The PDK used here is ASAP7 with modified .lib files: the timing, capacitance and power values were changed, while the .lef, .gds and wire RC files are unchanged. All results below are for the modified .lib, and differ from what the original PDK gives.

**config.mk**
```make
export PLATFORM = asap7
export DESIGN_NAME = i2s_tx_sequencer
export DESIGN_NICKNAME = d
export VERILOG_FILES = /design/src/rtl/i2s_tx_sequencer.sv
export SDC_FILE = /design/constraint.sdc
export NUM_CORES = 1
export LEC_CHECK = 0
export ABC_AREA = 1
export BUFFER_PORTS_ARGS = -buffer_cell BUFx4_ASAP7_75t_R
export CAP_MARGIN = 20
export CORE_MARGIN = 0.75
export CORE_UTILIZATION = 40
export CORNER = TC
export DETAILED_ROUTE_END_ITERATION = 8
export PLACE_DENSITY = 0.71
export SYNTH_ARGS = -nofsm -noshare
export SYNTH_HDL_FRONTEND = slang
export SYNTH_SLANG_ARGS = --single-unit
export TC_NLDM_LIB_FILES = /design/modified/asap7sc7p5t_AO_RVT_TT_nldm_211120.lib /design/modified/asap7sc7p5t_INVBUF_RVT_TT_nldm_220122.lib /design/modified/asap7sc7p5t_OA_RVT_TT_nldm_211120.lib /design/modified/asap7sc7p5t_SIMPLE_RVT_TT_nldm_211120.lib /design/modified/asap7sc7p5t_SEQ_RVT_TT_nldm_220123.lib
```
**constraint.sdc**
```tcl
# times in ps, capacitances in fF
create_clock -name clk -period 520 [get_ports clk]
set_input_delay 26 -clock clk [delete_from_list [all_inputs] [get_ports clk]]
set_output_delay 26 -clock clk [all_outputs]
set_load 2 [all_outputs]
```
**src/rtl/i2s_tx_sequencer.sv**
```systemverilog
// i2s_tx_sequencer: generates sclk/lr_clk from clk. It pulls 32-bit samples in
// L,R order from an upstream stream through a one-entry prefetch buffer and
// presents each one on bit_data at its slot start. When a slot starts with no
// sample buffered, the slot still runs and the underrun is flagged and counted.
//
// Optional build macro I2S_HOLD_LAST_EN: an underrun slot repeats the last word
// loaded for that channel instead of sending zero.
//
// Handshake: a sample transfers on a clk edge where s_valid && s_ready. s_valid
// may be asserted at any time. s_ready never depends on s_valid. A transfer on
// the slot-end cycle refills the buffer while the old word drains to bit_data.
module i2s_tx_sequencer #(
  parameter int CLK_DIV = 5,
  parameter int WIDTH   = 32,
  parameter int UCNT_W  = 16
) (
  input  logic              clk,
  input  logic              rst,
  input  logic              enable,
  input  logic [WIDTH-1:0]  s_data,
  input  logic              s_valid,
  output logic              s_ready,
  output logic              sclk,
  output logic              lr_clk,
  output logic [WIDTH-1:0]  bit_data,
  output logic              load,
  output logic              underrun,
  output logic [UCNT_W-1:0] underrun_cnt,
  output logic              busy
);

  localparam int DIV_W = $clog2(CLK_DIV);
  localparam int BIT_W = $clog2(WIDTH);
  localparam logic [DIV_W-1:0] DIV_LAST = DIV_W'(CLK_DIV - 1);
  localparam logic [BIT_W-1:0] BIT_LAST = BIT_W'(WIDTH - 1);

  typedef enum logic [1:0] {
    ST_IDLE  = 2'd0,
    ST_PRIME = 2'd1,
    ST_RUN   = 2'd2
  } state_t;

  // FSM state is kept as a named signal so checkers can bind to it.
  state_t state;

  logic [DIV_W-1:0] div_cnt;
  logic [BIT_W-1:0] bit_cnt;
  logic             buf_full;
  logic [WIDTH-1:0] buf_data;
  logic [WIDTH-1:0] fill_word;

  logic div_wrap;
  logic slot_end;
  logic stopping;
  logic prime_load;
  logic xfer;
  logic drain;
  logic flush;

`ifdef I2S_HOLD_LAST_EN
  logic [WIDTH-1:0] last_l;
  logic [WIDTH-1:0] last_r;
  // The next slot is left when lr_clk is currently 1.
  assign fill_word = lr_clk ? last_l : last_r;
`else
  assign fill_word = '0;
`endif

  // A slot ends on the falling sclk toggle that closes its final bit.
  assign div_wrap   = (div_cnt == DIV_LAST);
  assign slot_end   = (state == ST_RUN) && div_wrap && sclk && (bit_cnt == BIT_LAST);
  // Stop only at the boundary that would start a new left slot, so frames finish.
  assign stopping   = slot_end && lr_clk && !enable;
  assign prime_load = (state == ST_PRIME) && enable && buf_full;

  assign busy    = (state != ST_IDLE);
  assign s_ready = busy && (!buf_full || slot_end);
  assign xfer    = s_valid && s_ready;
  assign drain   = prime_load || (slot_end && !stopping);
  assign flush   = ((state == ST_PRIME) && !enable) || stopping;

  // Prefetch buffer: flush beats refill, and refill beats drain.
  always_ff @(posedge clk) begin
    if (rst) begin
      buf_full <= 1'b0;
      buf_data <= '0;
    end else if (flush) begin
      buf_full <= 1'b0;
    end else if (xfer) begin
      buf_full <= 1'b1;
      buf_data <= s_data;
    end else if (drain) begin
      buf_full <= 1'b0;
    end
  end

  // Sequencer FSM: clock generation, slot loads, underrun flagging and stop.
  always_ff @(posedge clk) begin
    if (rst) begin
      state        <= ST_IDLE;
      div_cnt      <= '0;
      bit_cnt      <= '0;
      sclk         <= 1'b0;
      lr_clk       <= 1'b0;
      bit_data     <= '0;
      load         <= 1'b0;
      underrun     <= 1'b0;
      underrun_cnt <= '0;
`ifdef I2S_HOLD_LAST_EN
      last_l       <= '0;
      last_r       <= '0;
`endif
    end else begin
      load     <= 1'b0;
      underrun <= 1'b0;
      case (state)
        ST_IDLE: begin
          sclk    <= 1'b0;
          lr_clk  <= 1'b0;
          div_cnt <= '0;
          bit_cnt <= '0;
          if (enable) state <= ST_PRIME;
        end
        ST_PRIME: begin
          if (!enable) begin
            state <= ST_IDLE;
          end else if (buf_full) begin
            bit_data <= buf_data;
            lr_clk   <= 1'b0;
            load     <= 1'b1;
            div_cnt  <= '0;
            bit_cnt  <= '0;
            sclk     <= 1'b0;
            state    <= ST_RUN;
`ifdef I2S_HOLD_LAST_EN
            last_l   <= buf_data;
`endif
          end
        end
        ST_RUN: begin
          if (!div_wrap) begin
            div_cnt <= div_cnt + DIV_W'(1);
          end else begin
            div_cnt <= '0;
            if (!sclk) begin
              sclk <= 1'b1;
            end else if (bit_cnt != BIT_LAST) begin
              sclk    <= 1'b0;
              bit_cnt <= bit_cnt + BIT_W'(1);
            end else begin
              sclk    <= 1'b0;
              bit_cnt <= '0;
              if (stopping) begin
                state  <= ST_IDLE;
                lr_clk <= 1'b0;
              end else begin
                lr_clk <= ~lr_clk;
                load   <= 1'b1;
                if (buf_full) begin
                  bit_data <= buf_data;
`ifdef I2S_HOLD_LAST_EN
                  if (lr_clk) last_l <= buf_data;
                  else        last_r <= buf_data;
`endif
                end else begin
                  bit_data <= fill_word;
                  underrun <= 1'b1;
                  if (underrun_cnt != {UCNT_W{1'b1}})
                    underrun_cnt <= underrun_cnt + UCNT_W'(1);
                end
              end
            end
          end
        end
        default: state <= ST_IDLE;
      endcase
    end
  end

endmodule
```
**asap7_excerpts/config.mk**
```make
# Excerpt of asap7/config.mk
# A value set with ?= is a default, which the design's own settings replace.
export DONT_USE_CELLS          = *x1p*_ASAP7* *xp*_ASAP7*
export DONT_USE_CELLS          += SDF* ICG*
export IO_PLACER_H             ?= M4
export IO_PLACER_V             ?= M5
export MIN_ROUTING_LAYER       ?= M2
export MIN_CLK_ROUTING_LAYER   ?= M4
export MAX_ROUTING_LAYER       ?= M7
```
**asap7_excerpts/tech.lef**
```lef
# Excerpt of asap7/lef/asap7_tech_1x_201209.lef
LAYER M1
  TYPE ROUTING ;
  DIRECTION VERTICAL ;
  PITCH 0.036 ;
  WIDTH 0.018 ;
END M1
LAYER M2
  TYPE ROUTING ;
  DIRECTION HORIZONTAL ;
  WIDTH 0.018 ;
  PITCH 0.045 0.036 ;
END M2
LAYER M3
  TYPE ROUTING ;
  DIRECTION VERTICAL ;
  PITCH 0.036 ;
  WIDTH 0.018 ;
END M3
LAYER M4
  TYPE ROUTING ;
  DIRECTION HORIZONTAL ;
  PITCH 0.048 ;
  WIDTH 0.024 ;
END M4
LAYER M5
  TYPE ROUTING ;
  DIRECTION VERTICAL ;
  PITCH 0.048 ;
  WIDTH 0.024 ;
END M5
LAYER M6
  TYPE ROUTING ;
  DIRECTION HORIZONTAL ;
  PITCH 0.064 ;
  WIDTH 0.032 ;
END M6
LAYER M7
  TYPE ROUTING ;
  DIRECTION VERTICAL ;
  PITCH 0.064 ;
  WIDTH 0.032 ;
  TYPE ROUTING ;
  DIRECTION VERTICAL ;
END M7
# Excerpt of asap7/lef/asap7sc7p5t_28_R_1x_220121a.lef
SITE asap7sc7p5t
  CLASS CORE ;
  SIZE 0.054 BY 0.270 ;
END asap7sc7p5t
```
**asap7_excerpts/setRC.tcl**
```tcl
# Excerpt of asap7/setRC.tcl
# Resistance in kohm and capacitance in fF, per um of wire. Final timing uses extracted values instead.
set_layer_rc -layer M2 -resistance 4.62311E-02 -capacitance 1.84542E-01
set_layer_rc -layer M3 -resistance 3.63251E-02 -capacitance 1.53955E-01
set_layer_rc -layer M4 -resistance 2.03083E-02 -capacitance 1.89434E-01
set_layer_rc -layer M5 -resistance 1.93005E-02 -capacitance 1.71593E-01
set_layer_rc -layer M6 -resistance 1.18619E-02 -capacitance 1.76146E-01
set_layer_rc -layer M7 -resistance 1.25311E-02 -capacitance 1.47030E-01
set_wire_rc -signal -resistance 3.23151E-02 -capacitance 1.73323E-01
set_wire_rc -clock -resistance 5.13971E-02 -capacitance 1.44549E-01
```
**asap7_excerpts/modified/cells.lib**
```liberty
/* Modified .lib (not the original ASAP7 values) */
/* An excerpt, not the whole library; the values are the modified ones that the flow read. It holds,
   for a selection of cell families, the type with the most instances after synthesis of run 1. Some
   cells of the worst setup path after synthesis of run 1 are included. Delay tables are given for
   some arcs of that path, cut to the rows and columns near its slews and loads. Further tables are
   examples, with their first few index points only. Units and nominal conditions, the same in each
   file, are given once. Everything else is left out. */
/* /design/modified/asap7sc7p5t_AO_RVT_TT_nldm_211120.lib (modified) */
library (asap7sc7p5t_AO_RVT_TT_nldm_211120) {
  delay_model : table_lookup;
  capacitive_load_unit (1,ff);
  leakage_power_unit : "1pW";
  time_unit : "1ps";
  voltage_unit : "1V";
  nom_voltage : 0.7;
  lu_table_template (delay_template_7x7_x1) {
    variable_1 : input_net_transition;
    variable_2 : total_output_net_capacitance;
  }
  power_lut_template (power_template_7x7_x1) {
    variable_1 : input_transition_time;
    variable_2 : total_output_net_capacitance;
  }
  cell (AOI21x1_ASAP7_75t_R) {
    area : 0.11664;
    leakage_power () {
      value : 181.551;
    }
    pin (Y) {
      direction : output;
      function : "(!A1 * !B) + (!A2 * !B)";
      max_capacitance : 23.04;
      timing () {
        related_pin : "A2";
        timing_sense : negative_unate;
        timing_type : combinational;
        cell_rise (delay_template_7x7_x1) {
          index_1 ("20, 40");
          index_2 ("0.36, 0.72");
          values ( \
            "14.3395, 16.2337", \
            "18.0254, 20.3279" \
          );
        }
      }
      internal_power () {
        related_pin : "B";
        when : "(!A1 * !A2)";
        rise_power (power_template_7x7_x1) {
          index_1 ("5, 10, 20");
          index_2 ("0.36, 0.72, 1.44");
          values ( \
            "0.228291, 0.231844, 0.236178", \
            "0.223121, 0.227539, 0.231536", \
            "0.222885, 0.22283, 0.224217" \
          );
        }
      }
    }
    pin (A1) {
      direction : input;
      capacitance : 1.07914;
      rise_capacitance : 1.06587;
      fall_capacitance : 1.07914;
    }
    pin (A2) {
      direction : input;
      capacitance : 0.93439;
      rise_capacitance : 0.93439;
      fall_capacitance : 0.933591;
    }
    pin (B) {
      direction : input;
      capacitance : 1.10034;
      rise_capacitance : 1.10034;
      fall_capacitance : 1.09843;
    }
  }
}
/* /design/modified/asap7sc7p5t_INVBUF_RVT_TT_nldm_220122.lib (modified) */
library (asap7sc7p5t_INVBUF_RVT_TT_nldm_211120) {
  lu_table_template (delay_template_7x7_x1) {
    variable_1 : input_net_transition;
    variable_2 : total_output_net_capacitance;
  }
  cell (BUFx2_ASAP7_75t_R) {
    area : 0.0729;
    leakage_power () {
      value : 308.323;
    }
    pin (Y) {
      direction : output;
      function : "A";
      max_capacitance : 92.16;
    }
    pin (A) {
      direction : input;
      capacitance : 0.566336;
      rise_capacitance : 0.566336;
      fall_capacitance : 0.566284;
    }
  }
  cell (BUFx6f_ASAP7_75t_R) {
    area : 0.1458;
    pin (Y) {
      direction : output;
      function : "A";
      max_capacitance : 184.32;
      timing () {
        related_pin : "A";
        timing_sense : positive_unate;
        timing_type : combinational;
        cell_fall (delay_template_7x7_x1) {
          index_1 ("5, 10, 20, 40, 80");
          index_2 ("11.52, 23.04");
          values ( \
            "26.2369, 34.2904", \
            "28.4443, 36.5101", \
            "32.696, 40.7426", \
            "40.2012, 48.3138", \
            "50.6096, 58.9324" \
          );
        }
      }
    }
    pin (A) {
      direction : input;
      capacitance : 1.27504;
      rise_capacitance : 1.27379;
      fall_capacitance : 1.27504;
    }
  }
  cell (INVx1_ASAP7_75t_R) {
    area : 0.04374;
    leakage_power () {
      value : 90.5511;
    }
    pin (Y) {
      direction : output;
      function : "!A";
      max_capacitance : 46.08;
      timing () {
        related_pin : "A";
        timing_sense : negative_unate;
        timing_type : combinational;
        cell_rise (delay_template_7x7_x1) {
          index_1 ("5, 10");
          index_2 ("0.72, 1.44, 2.88");
          values ( \
            "5.38758, 7.67618, 12.1489", \
            "6.7855, 9.0604, 13.5041" \
          );
        }
      }
    }
    pin (A) {
      direction : input;
      capacitance : 0.595131;
      rise_capacitance : 0.595131;
      fall_capacitance : 0.594861;
    }
  }
}
/* /design/modified/asap7sc7p5t_OA_RVT_TT_nldm_211120.lib (modified) */
library (asap7sc7p5t_OA_RVT_TT_nldm_211120) {
  lu_table_template (delay_template_7x7_x1) {
    variable_1 : input_net_transition;
    variable_2 : total_output_net_capacitance;
  }
  cell (OA21x2_ASAP7_75t_R) {
    area : 0.10206;
    leakage_power () {
      value : 339.64;
    }
    pin (Y) {
      direction : output;
      function : "(A1 * B) + (A2 * B)";
      max_capacitance : 92.16;
      timing () {
        related_pin : "A1";
        timing_sense : positive_unate;
        timing_type : combinational;
        cell_rise (delay_template_7x7_x1) {
          index_1 ("5, 10, 20");
          index_2 ("1.44, 2.88");
          values ( \
            "30.9213, 36.3277", \
            "33.1509, 38.5535", \
            "38.0036, 43.3243" \
          );
        }
      }
    }
    pin (A1) {
      direction : input;
      capacitance : 0.571325;
      rise_capacitance : 0.563559;
      fall_capacitance : 0.571325;
    }
    pin (A2) {
      direction : input;
      capacitance : 0.602438;
      rise_capacitance : 0.601442;
      fall_capacitance : 0.602438;
    }
    pin (B) {
      direction : input;
      capacitance : 0.589834;
      rise_capacitance : 0.589834;
      fall_capacitance : 0.582064;
    }
  }
}
/* /design/modified/asap7sc7p5t_SIMPLE_RVT_TT_nldm_211120.lib (modified) */
library (asap7sc7p5t_SIMPLE_RVT_TT_nldm_211120) {
  lu_table_template (delay_template_7x7_x1) {
    variable_1 : input_net_transition;
    variable_2 : total_output_net_capacitance;
  }
  power_lut_template (power_template_7x7_x1) {
    variable_1 : input_transition_time;
    variable_2 : total_output_net_capacitance;
  }
  cell (AND3x1_ASAP7_75t_R) {
    area : 0.08748;
    leakage_power () {
      value : 200.512;
    }
    pin (Y) {
      direction : output;
      function : "(A * B * C)";
      max_capacitance : 46.08;
      timing () {
        related_pin : "A";
        timing_sense : positive_unate;
        timing_type : combinational;
        cell_fall (delay_template_7x7_x1) {
          index_1 ("10, 20");
          index_2 ("0.72, 1.44");
          values ( \
            "12.8208, 14.9962", \
            "15.54, 17.7342" \
          );
        }
      }
    }
    pin (A) {
      direction : input;
      capacitance : 0.619243;
      rise_capacitance : 0.618557;
      fall_capacitance : 0.619243;
    }
    pin (B) {
      direction : input;
      capacitance : 0.580666;
      rise_capacitance : 0.580666;
      fall_capacitance : 0.568156;
    }
    pin (C) {
      direction : input;
      capacitance : 0.579904;
      rise_capacitance : 0.579904;
      fall_capacitance : 0.566241;
    }
  }
  cell (AND3x4_ASAP7_75t_R) {
    area : 0.20412;
    pin (Y) {
      direction : output;
      function : "(A * B * C)";
      max_capacitance : 184.32;
      timing () {
        related_pin : "A";
        timing_sense : positive_unate;
        timing_type : combinational;
        cell_fall (delay_template_7x7_x1) {
          index_1 ("10, 20, 40");
          index_2 ("2.88, 5.76");
          values ( \
            "20.611, 23.4269", \
            "23.6032, 26.4085", \
            "29.3914, 32.1843" \
          );
        }
      }
    }
    pin (A) {
      direction : input;
      capacitance : 1.04466;
      rise_capacitance : 1.04317;
      fall_capacitance : 1.04466;
    }
    pin (B) {
      direction : input;
      capacitance : 1.00049;
      rise_capacitance : 1.00049;
      fall_capacitance : 0.962191;
    }
    pin (C) {
      direction : input;
      capacitance : 1.03403;
      rise_capacitance : 1.03403;
      fall_capacitance : 0.994624;
    }
  }
  cell (NAND2x1_ASAP7_75t_R) {
    area : 0.08748;
    leakage_power () {
      value : 171.523;
    }
    pin (Y) {
      direction : output;
      function : "(!A) + (!B)";
      max_capacitance : 46.08;
      internal_power () {
        related_pin : "B";
        rise_power (power_template_7x7_x1) {
          index_1 ("5, 10");
          index_2 ("0.72, 1.44, 2.88");
          values ( \
            "0.186139, 0.193544, 0.199541", \
            "0.178816, 0.184618, 0.191328" \
          );
        }
      }
    }
    pin (A) {
      direction : input;
      capacitance : 1.28724;
      rise_capacitance : 1.28724;
      fall_capacitance : 1.24016;
    }
    pin (B) {
      direction : input;
      capacitance : 1.28743;
      rise_capacitance : 1.2855;
      fall_capacitance : 1.28743;
    }
  }
  cell (NAND2x2_ASAP7_75t_R) {
    area : 0.1458;
    pin (Y) {
      direction : output;
      function : "(!A) + (!B)";
      max_capacitance : 92.16;
      timing () {
        related_pin : "B";
        timing_sense : negative_unate;
        timing_type : combinational;
        cell_fall (delay_template_7x7_x1) {
          index_1 ("40, 80");
          index_2 ("2.88, 5.76, 11.52");
          values ( \
            "14.165, 19.3705, 27.33", \
            "17.8975, 25.0086, 35.958" \
          );
        }
      }
    }
    pin (A) {
      direction : input;
      capacitance : 2.49866;
      rise_capacitance : 2.49866;
      fall_capacitance : 2.4018;
    }
    pin (B) {
      direction : input;
      capacitance : 2.65138;
      rise_capacitance : 2.64958;
      fall_capacitance : 2.65138;
    }
  }
  cell (NOR2x1_ASAP7_75t_R) {
    area : 0.08748;
    leakage_power () {
      value : 122.274;
    }
    pin (Y) {
      direction : output;
      function : "(!A * !B)";
      max_capacitance : 46.08;
    }
    pin (A) {
      direction : input;
      capacitance : 1.06144;
      rise_capacitance : 1.02157;
      fall_capacitance : 1.06144;
    }
    pin (B) {
      direction : input;
      capacitance : 1.07821;
      rise_capacitance : 1.07821;
      fall_capacitance : 1.07559;
    }
  }
  cell (NOR2x2_ASAP7_75t_R) {
    area : 0.1458;
    pin (Y) {
      direction : output;
      function : "(!A * !B)";
      max_capacitance : 92.16;
      timing () {
        related_pin : "B";
        timing_sense : negative_unate;
        timing_type : combinational;
        cell_fall (delay_template_7x7_x1) {
          index_1 ("40, 80");
          index_2 ("2.88, 5.76, 11.52");
          values ( \
            "19.5441, 26.0794, 36.2414", \
            "25.8829, 34.931, 48.3984" \
          );
        }
      }
    }
    pin (A) {
      direction : input;
      capacitance : 2.04664;
      rise_capacitance : 1.9744;
      fall_capacitance : 2.04664;
    }
    pin (B) {
      direction : input;
      capacitance : 2.17388;
      rise_capacitance : 2.17388;
      fall_capacitance : 2.16613;
    }
  }
  cell (OR4x1_ASAP7_75t_R) {
    area : 0.10206;
    leakage_power () {
      value : 137.682;
    }
    pin (Y) {
      direction : output;
      function : "(A) + (B) + (C) + (D)";
      max_capacitance : 46.08;
      timing () {
        related_pin : "A";
        timing_sense : positive_unate;
        timing_type : combinational;
        cell_rise (delay_template_7x7_x1) {
          index_1 ("5, 10, 20");
          index_2 ("0.72, 1.44, 2.88");
          values ( \
            "16.4657, 20.2059, 27.3099", \
            "18.5335, 22.256, 29.3666", \
            "22.0897, 25.8143, 32.9343" \
          );
        }
      }
    }
    pin (A) {
      direction : input;
      capacitance : 0.721372;
      rise_capacitance : 0.721372;
      fall_capacitance : 0.716923;
    }
    pin (B) {
      direction : input;
      capacitance : 0.667745;
      rise_capacitance : 0.6547;
      fall_capacitance : 0.667745;
    }
    pin (C) {
      direction : input;
      capacitance : 0.66281;
      rise_capacitance : 0.649805;
      fall_capacitance : 0.66281;
    }
    pin (D) {
      direction : input;
      capacitance : 0.686351;
      rise_capacitance : 0.671298;
      fall_capacitance : 0.686351;
    }
  }
  cell (XOR2x2_ASAP7_75t_R) {
    area : 0.16038;
    leakage_power () {
      value : 308.691;
    }
    pin (Y) {
      direction : output;
      function : "(A * !B) + (!A * B)";
      max_capacitance : 92.16;
      timing () {
        related_pin : "A";
        timing_sense : positive_unate;
        timing_type : combinational;
        when : "!B";
        cell_rise (delay_template_7x7_x1) {
          index_1 ("5, 10, 20");
          index_2 ("1.44, 2.88, 5.76");
          values ( \
            "18.3659, 21.4806, 26.8188", \
            "19.3276, 22.4403, 27.7784", \
            "21.111, 24.2091, 29.5286" \
          );
        }
      }
    }
    pin (A) {
      direction : input;
      capacitance : 1.16946;
      rise_capacitance : 1.06572;
      fall_capacitance : 1.16946;
    }
    pin (B) {
      direction : input;
      capacitance : 1.23448;
      rise_capacitance : 1.23448;
      fall_capacitance : 1.22471;
    }
  }
}
/* /design/modified/asap7sc7p5t_SEQ_RVT_TT_nldm_220123.lib (modified) */
library (asap7sc7p5t_SEQ_RVT_TT_nldm_220123) {
  lu_table_template (delay_template_7x7) {
    variable_1 : input_net_transition;
    variable_2 : total_output_net_capacitance;
  }
  power_lut_template (passive_power_template_7x1) {
    variable_1 : input_transition_time;
  }
  cell (DFFHQNx1_ASAP7_75t_R) {
    area : 0.2916;
    leakage_power () {
      value : 487.042;
    }
    pin (QN) {
      direction : output;
      function : "IQN";
      max_capacitance : 46.08;
      timing () {
        related_pin : "CLK";
        timing_sense : non_unate;
        timing_type : rising_edge;
        cell_rise (delay_template_7x7) {
          index_1 ("5, 10, 20");
          index_2 ("1.44, 2.88, 5.76, 11.52");
          values ( \
            "56.9344, 65.6644, 80.3028, 106.301", \
            "58.8387, 67.5706, 82.207, 108.205", \
            "62.4243, 71.1553, 85.7929, 111.791" \
          );
        }
      }
    }
    pin (CLK) {
      direction : input;
      capacitance : 0.512715;
      rise_capacitance : 0.512424;
      fall_capacitance : 0.512715;
      internal_power () {
        when : "(!D * !QN)";
        fall_power (passive_power_template_7x1) {
          index_1 ("5, 10, 20");
          values ( \
            "0.768942, 0.764343, 0.756438" \
          );
        }
      }
    }
    pin (D) {
      direction : input;
      capacitance : 0.603528;
      rise_capacitance : 0.603528;
      fall_capacitance : 0.600162;
    }
    ff (IQN,IQNN) {
      clocked_on : "CLK";
      next_state : "!D";
    }
  }
}
```
Results with the modified .lib:
### Yosys cells after proc, flatten, opt, wreduce, memory -nomap -nowiden

Index checks and enable logic that the tools add are counted.

* register bits after elaboration: 95
* output and inout bits: 54
* logic and storage cells: 115

* add/sub/neg operators: 3
* equal/unequal tests: 15
* muxes and demuxes: 46
* bitwise logic cells: 8
* reductions and logical operators: 32

Operators with widths (count)
* $mux 32: 7
* $pmux 32 s2: 1
* $mux 5: 5
* $mux 1: 17
* $add 16x1->16 const B: 1
* $ne 16x16->1 const B: 1
* $ne 2x2->1 const B: 8
* $pmux 5 s3: 1
* $mux 2: 7
* $reduce_and 7->1: 2
* $reduce_and 6->1: 2
* $logic_and 1x1->1: 11
* $mux 3: 3
* $pmux 3 s3: 1
* $not 1->1: 8
* $pmux 1 s3: 2
* $pmux 2 s3: 1
* $reduce_bool 2->1: 3
* $reduce_or 6->1: 1
* $add 5x1->5 const B: 1
* $eq 5x5->1 const B: 1
* $ne 5x5->1 const B: 1
* $reduce_and 5->1: 1
* $reduce_and 4->1: 1
* 13 further kinds: 17

### Logic depth before layout (Yosys ltp)

Gate-level depths: netlist of run 1.

* depth after elaboration: 11
* mapped depth: 11
* gate-level depth less buffers: 8

### Worst setup path before layout of run 1

Ideal clock, no wire load.

* path type: register to register
* from: reg underrun_cnt[1]
* to: reg underrun_cnt[13]
* arrival time: 294.0 ps
* slack: 210.1 ps
* stages on the path, launching flop included: 10
* cell sequence: DFFHQNx1 -> NOR2x2 -> AND3x4 -> AND3x1 -> BUFx6f -> NAND3x2 -> NAND2x2 -> BUFx6f -> AOI21x1 -> AND2x2

* cells in the longest elaborated chain, start to end: 2

Ends and longest elaborated chain
* start: declaration: line 28 `output logic [UCNT_W-1:0] underrun_cnt,`
* start signal: assignment: line 169 `underrun_cnt <= underrun_cnt + UCNT_W'(1);`
* parallel branches: the longest is 2 deep, another holds $add 16x1->16

Parallel ways; which one is timed is not known.
A chain may end at the register's enable or synchronous reset.

### Worst setup path in the final report of run 1

* from: reg state[0]
* to: reg buf_data[1]

* cells in the longest elaborated chain, start to end: 9

Ends and longest elaborated chain
* start: declaration: line 44 `state_t state;`
* start signal: assignment: line 100 `state <= ST_IDLE;`
* start signal: assignment: line 122 `if (enable) state <= ST_PRIME;`
* start signal: assignment: line 126 `state <= ST_IDLE;`
* $eq 2x2->1: line 71 `assign slot_end = (state == ST_RUN) && div_wrap && sclk && (bit_cnt == BIT_LAST);`
* $logic_and 1x1->1 (3 in a row): line 71
* $logic_and 1x1->1 (2 in a row): line 73 `assign stopping = slot_end && lr_clk && !enable;`
* $logic_or 1x1->1: line 80 `assign flush = ((state == ST_PRIME) && !enable) || stopping;`
* $not 1->1 (no source line)
* $reduce_and 2->1 (no source line) *
* end signal: assignment: line 91 `buf_data <= s_data;`
* end: declaration: line 49 `logic [WIDTH-1:0] buf_data;`

Every way passes the cells marked *; elsewhere a longest branch is shown, timed or not.

### Use of the excerpt's cells after synthesis of run 1

Instances and area
* INVx1: count 100, area of all instances 4.374 um^2
* DFFHQNx1: count 95, area of all instances 27.702 um^2
* NAND2x1: count 71, area of all instances 6.211 um^2
* AOI21x1: count 55, area of all instances 6.415 um^2
* NOR2x1: count 51, area of all instances 4.461 um^2
* OA21x2: count 38, area of all instances 3.878 um^2
* AND3x1: count 21, area of all instances 1.837 um^2
* XOR2x2: count 14, area of all instances 2.245 um^2
* BUFx2: count 14, area of all instances 1.021 um^2
* BUFx6f: count 5, area of all instances 0.729 um^2
* NOR2x2: count 3, area of all instances 0.437 um^2
* OR4x1: count 2, area of all instances 0.204 um^2
* AND3x4: count 1, area of all instances 0.204 um^2
* NAND2x2: count 1, area of all instances 0.146 um^2
* other types (14): count 123, area of all instances 16.286 um^2
* total: count 594, area of all instances 76.151 um^2

### Worst setup path after synthesis of run 1, arc by arc

Ideal clock, no wire load.

* path type: register to register
* launch clock arrival: 0.0 ps

Arcs
* DFFHQNx1: arc CLK -> QN, transitions rise -> rise, slew at the input 0.0 ps, fanout 3, load capacitance 4.00 fF, arc delay 69.5 ps
* NOR2x2: arc B -> Y, transitions rise -> fall, slew at the input 51.0 ps, fanout 3, load capacitance 3.50 fF, arc delay 22.8 ps
* AND3x4: arc A -> Y, transitions fall -> fall, slew at the input 25.4 ps, fanout 5, load capacitance 4.98 fF, arc delay 27.2 ps
* AND3x1: arc A -> Y, transitions fall -> fall, slew at the input 12.8 ps, fanout 1, load capacitance 1.28 fF, arc delay 15.3 ps
* BUFx6f: arc A -> Y, transitions fall -> fall, slew at the input 9.9 ps, fanout 9, load capacitance 12.01 fF, arc delay 28.7 ps
* NAND3x2: arc A -> Y, transitions fall -> rise, slew at the input 21.9 ps, fanout 10, load capacitance 16.56 fF, arc delay 39.2 ps
* NAND2x2: arc B -> Y, transitions rise -> fall, slew at the input 72.2 ps, fanout 4, load capacitance 5.02 fF, arc delay 22.2 ps
* BUFx6f: arc A -> Y, transitions fall -> fall, slew at the input 27.0 ps, fanout 10, load capacitance 12.52 fF, arc delay 36.0 ps
* AOI21x1: arc A2 -> Y, transitions fall -> rise, slew at the input 23.0 ps, fanout 1, load capacitance 0.51 fF, arc delay 15.7 ps
* AND2x2: arc A -> Y, transitions rise -> rise, slew at the input 20.5 ps, fanout 1, load capacitance 0.60 fF, arc delay 17.4 ps

* arrival time: 293.9 ps
* data required time: 504.0 ps
* slack: 210.1 ps

Results with the modified .lib:
==> flow_summary.html, run 1 <==
<table>
<tr><th>Metric</th><th>Value</th></tr>
<tr><th colspan="2">Critical path</th></tr>
<tr><td>Setup CP Type</td><td>flip-flop to flip-flop</td></tr>
<tr><td>Critical-path maximum fanout</td><td>32</td></tr>
<tr><td>Worst R2R Start</td><td>state[0]</td></tr>
<tr><td>Minimum setup slack among reg-to-reg paths</td><td>138 ps</td></tr>
<tr><td>CP arrival</td><td>454 ps</td></tr>
<tr><td>Launching element type of the critical path</td><td>flip-flop</td></tr>
<tr><td>Number of cell instances on the worst register-to-register path</td><td>9</td></tr>
<tr><td>Crit Reg-Reg Endpoint</td><td>buf_data[1]</td></tr>
<tr><td>Data required time of the critical path</td><td>592 ps</td></tr>
<tr><td>Worst setup EP type</td><td>flip-flop</td></tr>
<tr><th colspan="2">CTS</th></tr>
<tr><td>Clock Sink Count</td><td>95</td></tr>
<tr><td>Num CTS Buffers</td><td>9</td></tr>
<tr><td>TritonCTS clock tree</td><td>done</td></tr>
<tr><td>Clock Root Buffer</td><td>BUFx4_ASAP7_75t_R</td></tr>
<tr><td>CTS Buffer Depth</td><td>2</td></tr>
<tr><td>CTS clock-pin slew for the worst setup and hold paths</td><td>37 ps</td></tr>
<tr><td>Count of H-tree levels built during CTS</td><td>3</td></tr>
<tr><td>Clock latency at the later pin of the worst-skew pair</td><td>84 ps</td></tr>
<tr><td>Gates resized, CTS repair</td><td>0</td></tr>
<tr><th colspan="2">STA</th></tr>
<tr><td>Final period demand of the worst path</td><td>382 ps</td></tr>
<tr><td>Worst-margin pin slew</td><td>227 ps</td></tr>
<tr><td>Post-route fraction of the period consumed by the critical path</td><td>0.734</td></tr>
<tr><td>Unrepaired setup endpoints after global routing</td><td>no</td></tr>
<tr><td>Fmax achieved</td><td>2620 MHz</td></tr>
<tr><td>Final setup violating endpoints</td><td>0</td></tr>
<tr><td>Max-slew headroom at the worst pin</td><td>0.289</td></tr>
<tr><td>Aggregate negative setup slack</td><td>0 ps</td></tr>
<tr><td>Final worst clock skew</td><td>6.92 ps</td></tr>
<tr><td>Number of pins with negative max-slew slack in the final report</td><td>0</td></tr>
<tr><td>Final Hold Violating Endpoints</td><td>0</td></tr>
<tr><th colspan="2">Detailed routing</th></tr>
<tr><td>Via density per instance</td><td>6.06</td></tr>
<tr><td>Violation count after the first detailed-route iteration</td><td>69</td></tr>
<tr><td>Number of iterations in the first detailed-routing pass</td><td>3</td></tr>
<tr><td>Count of antenna-violating nets left after detailed routing</td><td>0</td></tr>
<tr><td>Detailed-route DRC error count</td><td>0</td></tr>
<tr><td>Detailed-route wire length per cell</td><td>1.60 um</td></tr>
<tr><td>Post-detailed-routing wire length</td><td>1350 um</td></tr>
<tr><td>Count of vias placed by the detailed router</td><td>5099</td></tr>
<tr><th colspan="2">Finish</th></tr>
<tr><td>Leading cell type in the layout, fill and taps excluded</td><td>INVx1_ASAP7_75t_R</td></tr>
<tr><td>Register Area</td><td>27.7 um2</td></tr>
<tr><td>Post-layout instance area</td><td>93.4 um2</td></tr>
<tr><td>Area added between synthesis and finish</td><td>22.7%</td></tr>
<tr><td>Filler instances</td><td>910</td></tr>
<tr><td>Share of layout cells above drive strength 1</td><td>0.348</td></tr>
<tr><td>Top library cells by usage in the layout, fill and taps aside</td><td>99 x INVx1_ASAP7_75t_R, 98 x BUFx4_ASAP7_75t_R, 95 x DFFHQNx1_ASAP7_75t_R, 73 x BUFx2_ASAP7_75t_R, 71 x NAND2x1_ASAP7_75t_R</td></tr>
<tr><td>Ant diodes</td><td>0</td></tr>
<tr><td>Area used by multi-input combinational logic</td><td>40.0 um2</td></tr>
<tr><td>Fin nets</td><td>773</td></tr>
<tr><th colspan="2">Floorplan</th></tr>
<tr><td>Die area</td><td>234 um2</td></tr>
<tr><td>Die X-Extent</td><td>15.3 um</td></tr>
<tr><td>Row count</td><td>50</td></tr>
<tr><td>Count of pins on the block boundary</td><td>90</td></tr>
<tr><td>Die height</td><td>15.3 um</td></tr>
<tr><td>Core footprint</td><td>186 um2</td></tr>
<tr><td>Effective utilization at floorplan</td><td>0.410</td></tr>
<tr><th colspan="2">Logic synthesis</th></tr>
<tr><td>Number of synthesized register bits</td><td>95</td></tr>
<tr><td>Compound-Gate Fraction of Synth Area</td><td>0.193</td></tr>
<tr><td>Most area-hungry cell type in the Yosys netlist</td><td>DFFHQNx1_ASAP7_75t_R</td></tr>
<tr><td>Cell count after synthesis</td><td>594</td></tr>
<tr><td>Nets in the synthesized netlist</td><td>630</td></tr>
<tr><td>Syn Area/Cell</td><td>0.128 um2</td></tr>
<tr><td>Largest cells by area after synthesis</td><td>DFFHQNx1_ASAP7_75t_R 36%, NAND3x1_ASAP7_75t_R 9.9%, AOI21x1_ASAP7_75t_R 8.4%</td></tr>
<tr><td>Portion of the post-synthesis area used by sequential elements</td><td>0.364</td></tr>
<tr><td>XOR/XNOR Fraction of Synth Area</td><td>0.0316</td></tr>
<tr><td>Area share of the leading cell type in the synthesized netlist</td><td>0.364</td></tr>
<tr><td>Adder and majority cell fraction of the synthesized area</td><td>0</td></tr>
<tr><td>Number of warnings printed during yosys synthesis</td><td>1</td></tr>
<tr><td>Combinational family with the most area after synthesis</td><td>simple AND/OR/NAND/NOR gates</td></tr>
<tr><td>Post-synthesis cell type count</td><td>28</td></tr>
<tr><td>Post-synthesis cell area</td><td>76.2 um2</td></tr>
<tr><td>Simple-gate area share of the yosys netlist</td><td>0.301</td></tr>
<tr><th colspan="2">Global route</th></tr>
<tr><td>Number of global-route vias before repair</td><td>5148</td></tr>
<tr><td>First-pass GRT wire length</td><td>2250 um</td></tr>
<tr><td>Global-route usage over all layers</td><td>0.0743</td></tr>
<tr><td>Maximum number of pins on one net before global-route repair</td><td>45</td></tr>
<tr><td>Grt ovf</td><td>0</td></tr>
<tr><th colspan="2">Worst hold path</th></tr>
<tr><td>Type of the tightest min-delay check</td><td>primary input to flip-flop</td></tr>
<tr><td>Hold-critical path depth</td><td>3</td></tr>
<tr><td>Hold_sp</td><td>rst</td></tr>
<tr><td>Worst Hold Path EP</td><td>underrun_cnt[7]</td></tr>
<tr><th colspan="2">Place</th></tr>
<tr><td>I/O Buffers</td><td>89</td></tr>
<tr><td>Routability congestion estimate from global placement</td><td>0.552</td></tr>
<tr><td>Placed standard-cell area</td><td>85.0 um2</td></tr>
<tr><td>Detailed Place HPWL</td><td>927 um</td></tr>
<tr><th colspan="2">Power and ir drop</th></tr>
<tr><td>Max IR drop VDD</td><td>3110 uV</td></tr>
<tr><td>Power per unit of standard cell area</td><td>6740 mW/mm2</td></tr>
<tr><td>LEAKAGE</td><td>182 nW</td></tr>
<tr><th colspan="2">Run</th></tr>
<tr><td>Max-cap violations</td><td>0</td></tr>
<tr><th colspan="2">Outcome</th></tr>
<tr><td>Result of the run</td><td>finished clean</td></tr>
</table>
synthesized netlist by cell type:
master                  n
NOR2x1_ASAP7_75t_R     51
OAI21x1_ASAP7_75t_R    33
AND3x4_ASAP7_75t_R      1
BUFx6f_ASAP7_75t_R      5
NAND2x1_ASAP7_75t_R    71
NOR2x2_ASAP7_75t_R      3
NAND3x2_ASAP7_75t_R     2
NOR3x1_ASAP7_75t_R      1
OR3x1_ASAP7_75t_R       2
XNOR2x2_ASAP7_75t_R     1
NAND2x2_ASAP7_75t_R     1
DFFHQNx1_ASAP7_75t_R   95
OR4x1_ASAP7_75t_R       2
INVx2_ASAP7_75t_R       2
INVx1_ASAP7_75t_R     100
INVx3_ASAP7_75t_R       1
BUFx3_ASAP7_75t_R      10
OA21x2_ASAP7_75t_R     38
NAND3x1_ASAP7_75t_R    47
AOI21x1_ASAP7_75t_R    55
BUFx4f_ASAP7_75t_R      4
BUFx12f_ASAP7_75t_R     3
AND3x1_ASAP7_75t_R     21
AND2x2_ASAP7_75t_R     10
XOR2x2_ASAP7_75t_R     14
BUFx2_ASAP7_75t_R      14
AO21x1_ASAP7_75t_R      6
AND4x1_ASAP7_75t_R      1
cells by family after synthesis:
| logic type | Yosys count |
|---|---|
| compound gates | 132 |
| xor+xnor | 15 |
| buf+inv | 139 |
| flops | 95 |
| simple gates | 213 |
routing by layer:
metal,vias up,GRT usage,wire length [um]
M5,0,0.0148,31
M3,211,0.151,655
M6,0,0,0
M4,39,0.0355,139
M1,2142,-,-
M7,-,0,0
M2,2707,0.161,518
how the worst max path moves through the flow:
stage                          from               end  slack [ps]  cells past startpoint
finish                     state[0]       buf_data[1]         138                      9
global route               state[0]       buf_data[1]         116                      9
CTS                        state[0]      buf_data[30]         138                      9
detailed placement         state[0]          buf_full         148                      8
global placement           state[0]          buf_full         152                      8
floorplan           underrun_cnt[1]  underrun_cnt[13]         210                      9
cell type report:
type / count / share of cell area
multi-input combinational: 360 / 0.428
timing repair buffer: 168 / 0.162
clock inverter: 3 / 0.00812
tap: 100 / 0.0312
inverter: 103 / 0.0490
sequential: 95 / 0.297
clock buffer: 13 / 0.0251
power breakdown:
part	switching (mW)	internal, mW	total [mW]	leakage (nW)
clock	0.0871	0.128	0.215	8.61
combinational	0.0596	0.0439	0.104	129
sequential	0.00555	0.306	0.312	44.3
critical path, cell delays in order (launching register included):
cell and delay (ps):
DFFHQNx1_ASAP7_75t_R 105, INVx3_ASAP7_75t_R 19, NOR2x2_ASAP7_75t_R 17, NAND3x1_ASAP7_75t_R 17
NOR2x2_ASAP7_75t_R 20, AOI21x1_ASAP7_75t_R 28, NAND3x2_ASAP7_75t_R 90, NAND2x1_ASAP7_75t_R 21
AOI21x1_ASAP7_75t_R 19, BUFx2_ASAP7_75t_R 29
state kept, by name, summed over array words and instances, names as in the netlist, 2 cells and up:
signal	cells
underrun_cnt	16
bit_data	32
div_cnt	3
bit_cnt	5
state	2
buf_data	32
repair_timing:
item | in CTS | in global routing
setup buffers | 0 | 0
hold endpoints to repair | 46 | 0
hold buffers | 73 | 0
metrics by stage:
stage	cells	power, mW	hold WS, ps	setup WS (ps)	util
5_1_grt	842	0.644	6.12	116	0.503
3_5_place_dp	753	0.418	62.7	148	0.457
2_1_floorplan	594	0.403	37.1	210	-
6_report	842	0.630	8.91	138	0.503
4_1_cts	842	0.633	7.81	138	0.503
3_3_place_gp	753	0.416	60.2	152	0.457
Power figures use the tool's default switching activity.
==> inputs of run 2 (changes only) <==
PLACE_DENSITY = 0.73   (was 0.71)
clock period = 351 ps   (was 520 ps; I/O delays follow)
Results with the modified .lib:
==> flow_summary.html, run 2 (synthesized netlist as in run 1, its figures left out) <==
<table>
<tr><th>Metric</th><th>Value</th></tr>
<tr><th colspan="2">Floorplan</th></tr>
<tr><td>Die area</td><td>234 um2</td></tr>
<tr><td>Core footprint</td><td>186 um2</td></tr>
<tr><td>Die X-Extent</td><td>15.3 um</td></tr>
<tr><td>Count of pins on the block boundary</td><td>90</td></tr>
<tr><td>Row count</td><td>50</td></tr>
<tr><td>Effective utilization at floorplan</td><td>0.410</td></tr>
<tr><td>Die height</td><td>15.3 um</td></tr>
<tr><th colspan="2">Critical path</th></tr>
<tr><td>Data required time of the critical path</td><td>432 ps</td></tr>
<tr><td>Buf/Inv on CP</td><td>3</td></tr>
<tr><td>CP top delay family</td><td>simple AND/OR/NAND/NOR gates</td></tr>
<tr><td>Worst setup EP type</td><td>flip-flop</td></tr>
<tr><td>Delay of the slowest critical-path stage</td><td>77 ps</td></tr>
<tr><td>Minimum setup slack among reg-to-reg paths</td><td>10 ps</td></tr>
<tr><td>CP arrival</td><td>422 ps</td></tr>
<tr><td>List of cells traversed by the critical path</td><td>BUFx3 &gt; INVx1 &gt; OR4x1 &gt; NAND2x1 &gt; BUFx6f &gt; OA21x2 &gt; NOR2x1</td></tr>
<tr><td>Launching element type of the critical path</td><td>flip-flop</td></tr>
<tr><td>Cell type of the slowest stage on the worst timing path</td><td>DFFHQNx1_ASAP7_75t_R</td></tr>
<tr><td>Setup CP Type</td><td>flip-flop to flip-flop</td></tr>
<tr><td>Critical-path maximum fanout</td><td>31</td></tr>
<tr><th colspan="2">CTS</th></tr>
<tr><td>TritonCTS clock tree</td><td>done</td></tr>
<tr><td>Num CTS Buffers</td><td>9</td></tr>
<tr><td>Clock Root Buffer</td><td>BUFx4_ASAP7_75t_R</td></tr>
<tr><td>CTS Buffer Depth</td><td>2</td></tr>
<tr><td>Clock latency at the later pin of the worst-skew pair</td><td>83 ps</td></tr>
<tr><td>Clock Sink Count</td><td>95</td></tr>
<tr><td>Count of H-tree levels built during CTS</td><td>3</td></tr>
<tr><td>CTS clock-pin slew for the worst setup and hold paths</td><td>37 ps</td></tr>
<tr><th colspan="2">Detailed routing</th></tr>
<tr><td>Post-detailed-routing wire length</td><td>1380 um</td></tr>
<tr><td>Number of iterations in the first detailed-routing pass</td><td>3</td></tr>
<tr><td>Count of antenna-violating nets left after detailed routing</td><td>0</td></tr>
<tr><td>Count of vias placed by the detailed router</td><td>5174</td></tr>
<tr><td>Detailed-route DRC error count</td><td>0</td></tr>
<tr><td>Via density per instance</td><td>5.99</td></tr>
<tr><td>Detailed-route wire length per cell</td><td>1.60 um</td></tr>
<tr><td>Violation count after the first detailed-route iteration</td><td>83</td></tr>
<tr><th colspan="2">Finish</th></tr>
<tr><td>Ant diodes</td><td>0</td></tr>
<tr><td>Top library cells by usage in the layout, fill and taps aside</td><td>99 x INVx1_ASAP7_75t_R, 97 x BUFx4_ASAP7_75t_R, 95 x DFFHQNx1_ASAP7_75t_R, 71 x NAND2x1_ASAP7_75t_R, 70 x BUFx2_ASAP7_75t_R</td></tr>
<tr><td>Filler instances</td><td>933</td></tr>
<tr><td>Share of layout cells above drive strength 1</td><td>0.366</td></tr>
<tr><td>Regs by FF count</td><td>bit_data x32, buf_data x32, underrun_cnt x16</td></tr>
<tr><td>Post-layout instance area</td><td>94.7 um2</td></tr>
<tr><td>Area added between synthesis and finish</td><td>24.4%</td></tr>
<tr><td>Leading cell type in the layout, fill and taps excluded</td><td>INVx1_ASAP7_75t_R</td></tr>
<tr><td>Fin nets</td><td>795</td></tr>
<tr><td>Layout Cells excl Fill</td><td>864</td></tr>
<tr><th colspan="2">Power and ir drop</th></tr>
<tr><td>Power consumption</td><td>868 uW</td></tr>
<tr><td>LEAKAGE</td><td>190 nW</td></tr>
<tr><td>Max IR drop VDD</td><td>2770 uV</td></tr>
<tr><td>Power per unit of standard cell area</td><td>9160 mW/mm2</td></tr>
<tr><th colspan="2">STA</th></tr>
<tr><td>Fmax achieved</td><td>2930 MHz</td></tr>
<tr><td>Number of pins with negative max-slew slack in the final report</td><td>0</td></tr>
<tr><td>Final setup violating endpoints</td><td>0</td></tr>
<tr><td>Post-route fraction of the period consumed by the critical path</td><td>0.971</td></tr>
<tr><td>Final Hold Violating Endpoints</td><td>0</td></tr>
<tr><td>Unrepaired setup endpoints after global routing</td><td>no</td></tr>
<tr><td>Worst-margin pin slew</td><td>152 ps</td></tr>
<tr><td>Max-slew headroom at the worst pin</td><td>0.524</td></tr>
<tr><td>Final worst clock skew</td><td>5.73 ps</td></tr>
<tr><td>Min Hold Slack</td><td>6.92 ps</td></tr>
<tr><td>Final period demand of the worst path</td><td>341 ps</td></tr>
<tr><td>Aggregate negative setup slack</td><td>0 ps</td></tr>
<tr><th colspan="2">Global route</th></tr>
<tr><td>Number of global-route vias before repair</td><td>5199</td></tr>
<tr><td>First-pass GRT wire length</td><td>2310 um</td></tr>
<tr><td>Maximum number of pins on one net before global-route repair</td><td>54</td></tr>
<tr><td>Grt ovf</td><td>0</td></tr>
<tr><td>Global-route usage over all layers</td><td>0.0758</td></tr>
<tr><th colspan="2">Outcome</th></tr>
<tr><td>Result of the run</td><td>finished clean</td></tr>
<tr><th colspan="2">Worst hold path</th></tr>
<tr><td>Type of the tightest min-delay check</td><td>primary input to flip-flop</td></tr>
<tr><th colspan="2">Place</th></tr>
<tr><td>Detailed Place HPWL</td><td>1030 um</td></tr>
<tr><td>I/O Buffers</td><td>89</td></tr>
<tr><td>Routability congestion estimate from global placement</td><td>0.540</td></tr>
<tr><td>Placed instance count</td><td>774</td></tr>
<tr><td>Placed standard-cell area</td><td>87.2 um2</td></tr>
<tr><th colspan="2">Run</th></tr>
<tr><td>Max-cap violations</td><td>0</td></tr>
</table>
[run 2: changes by cell type in the layout (fill, tap and decap cells not counted), sizes merged]
| cell | before | now |
|---|---|---|
| BUF | 181 | 202 |
| CKINVDC | 2 | 0 |
| INV | 104 | 107 |
[run 2: worst reg2reg max path: cells and delay by family (launching register included)]
kind | cells | stage delay (ps)
flops | 1 | 77
compound gates | 1 | 57
simple gates | 3 | 104
buf+inv | 3 | 101
[run 2: cell type report]
type / count / area, um2 / share of cell area
Tap cell: 100 / 2.92 / 0.0308
Clock inverter: 4 / 0.350 / 0.00370
Sequential cell: 95 / 27.7 / 0.293
Multi-Input combinational cell: 360 / 40.0 / 0.422
Clock buffer: 12 / 1.59 / 0.0168
Timing Repair Buffer: 190 / 17.6 / 0.185
Inverter: 103 / 4.58 / 0.0483
[run 2: power breakdown]
part	switching, mW	internal, mW
logic	0.0926	0.0768
clock network	0.120	0.119
registers	0.00671	0.453
[run 2: worst paths after layout]
kind                                        from          endpoint  cells after the start
worst max register to register          state[1]      bit_data[19]                      7
worst max-delay path                    state[1]      bit_data[19]                      7
worst min register to register  underrun_cnt[15]  underrun_cnt[15]                      1
worst min-delay path                     s_valid       buf_data[6]                      5
[run 2: layer usage]
| metal | GRT usage | up-vias | wire length (um) |
|---|---|---|---|
| M7 | 0 | - | 0 |
| M6 | 0 | 0 | 0 |
| M5 | 0.0156 | 0 | 32 |
| M4 | 0.0325 | 48 | 124 |
| M3 | 0.155 | 204 | 674 |
| M2 | 0.166 | 2736 | 550 |
| M1 | - | 2186 | - |
[run 2: per-stage QoR]
step	util	setup WS, ps
finish	0.509	10.2
global route	0.509	4.23
CTS	0.507	4.59
detailed placement	0.469	36.1
global placement	0.469	40.8
floorplan	-	41.1
[run 2: timing repair]
action                                  4_1_cts  5_1_grt
hold buffers                                 70        0
setup buffers                                 0        4
endpoints found under the setup margin        0        4
endpoints found under the hold margin        43        0
gates resized for setup                       0        2
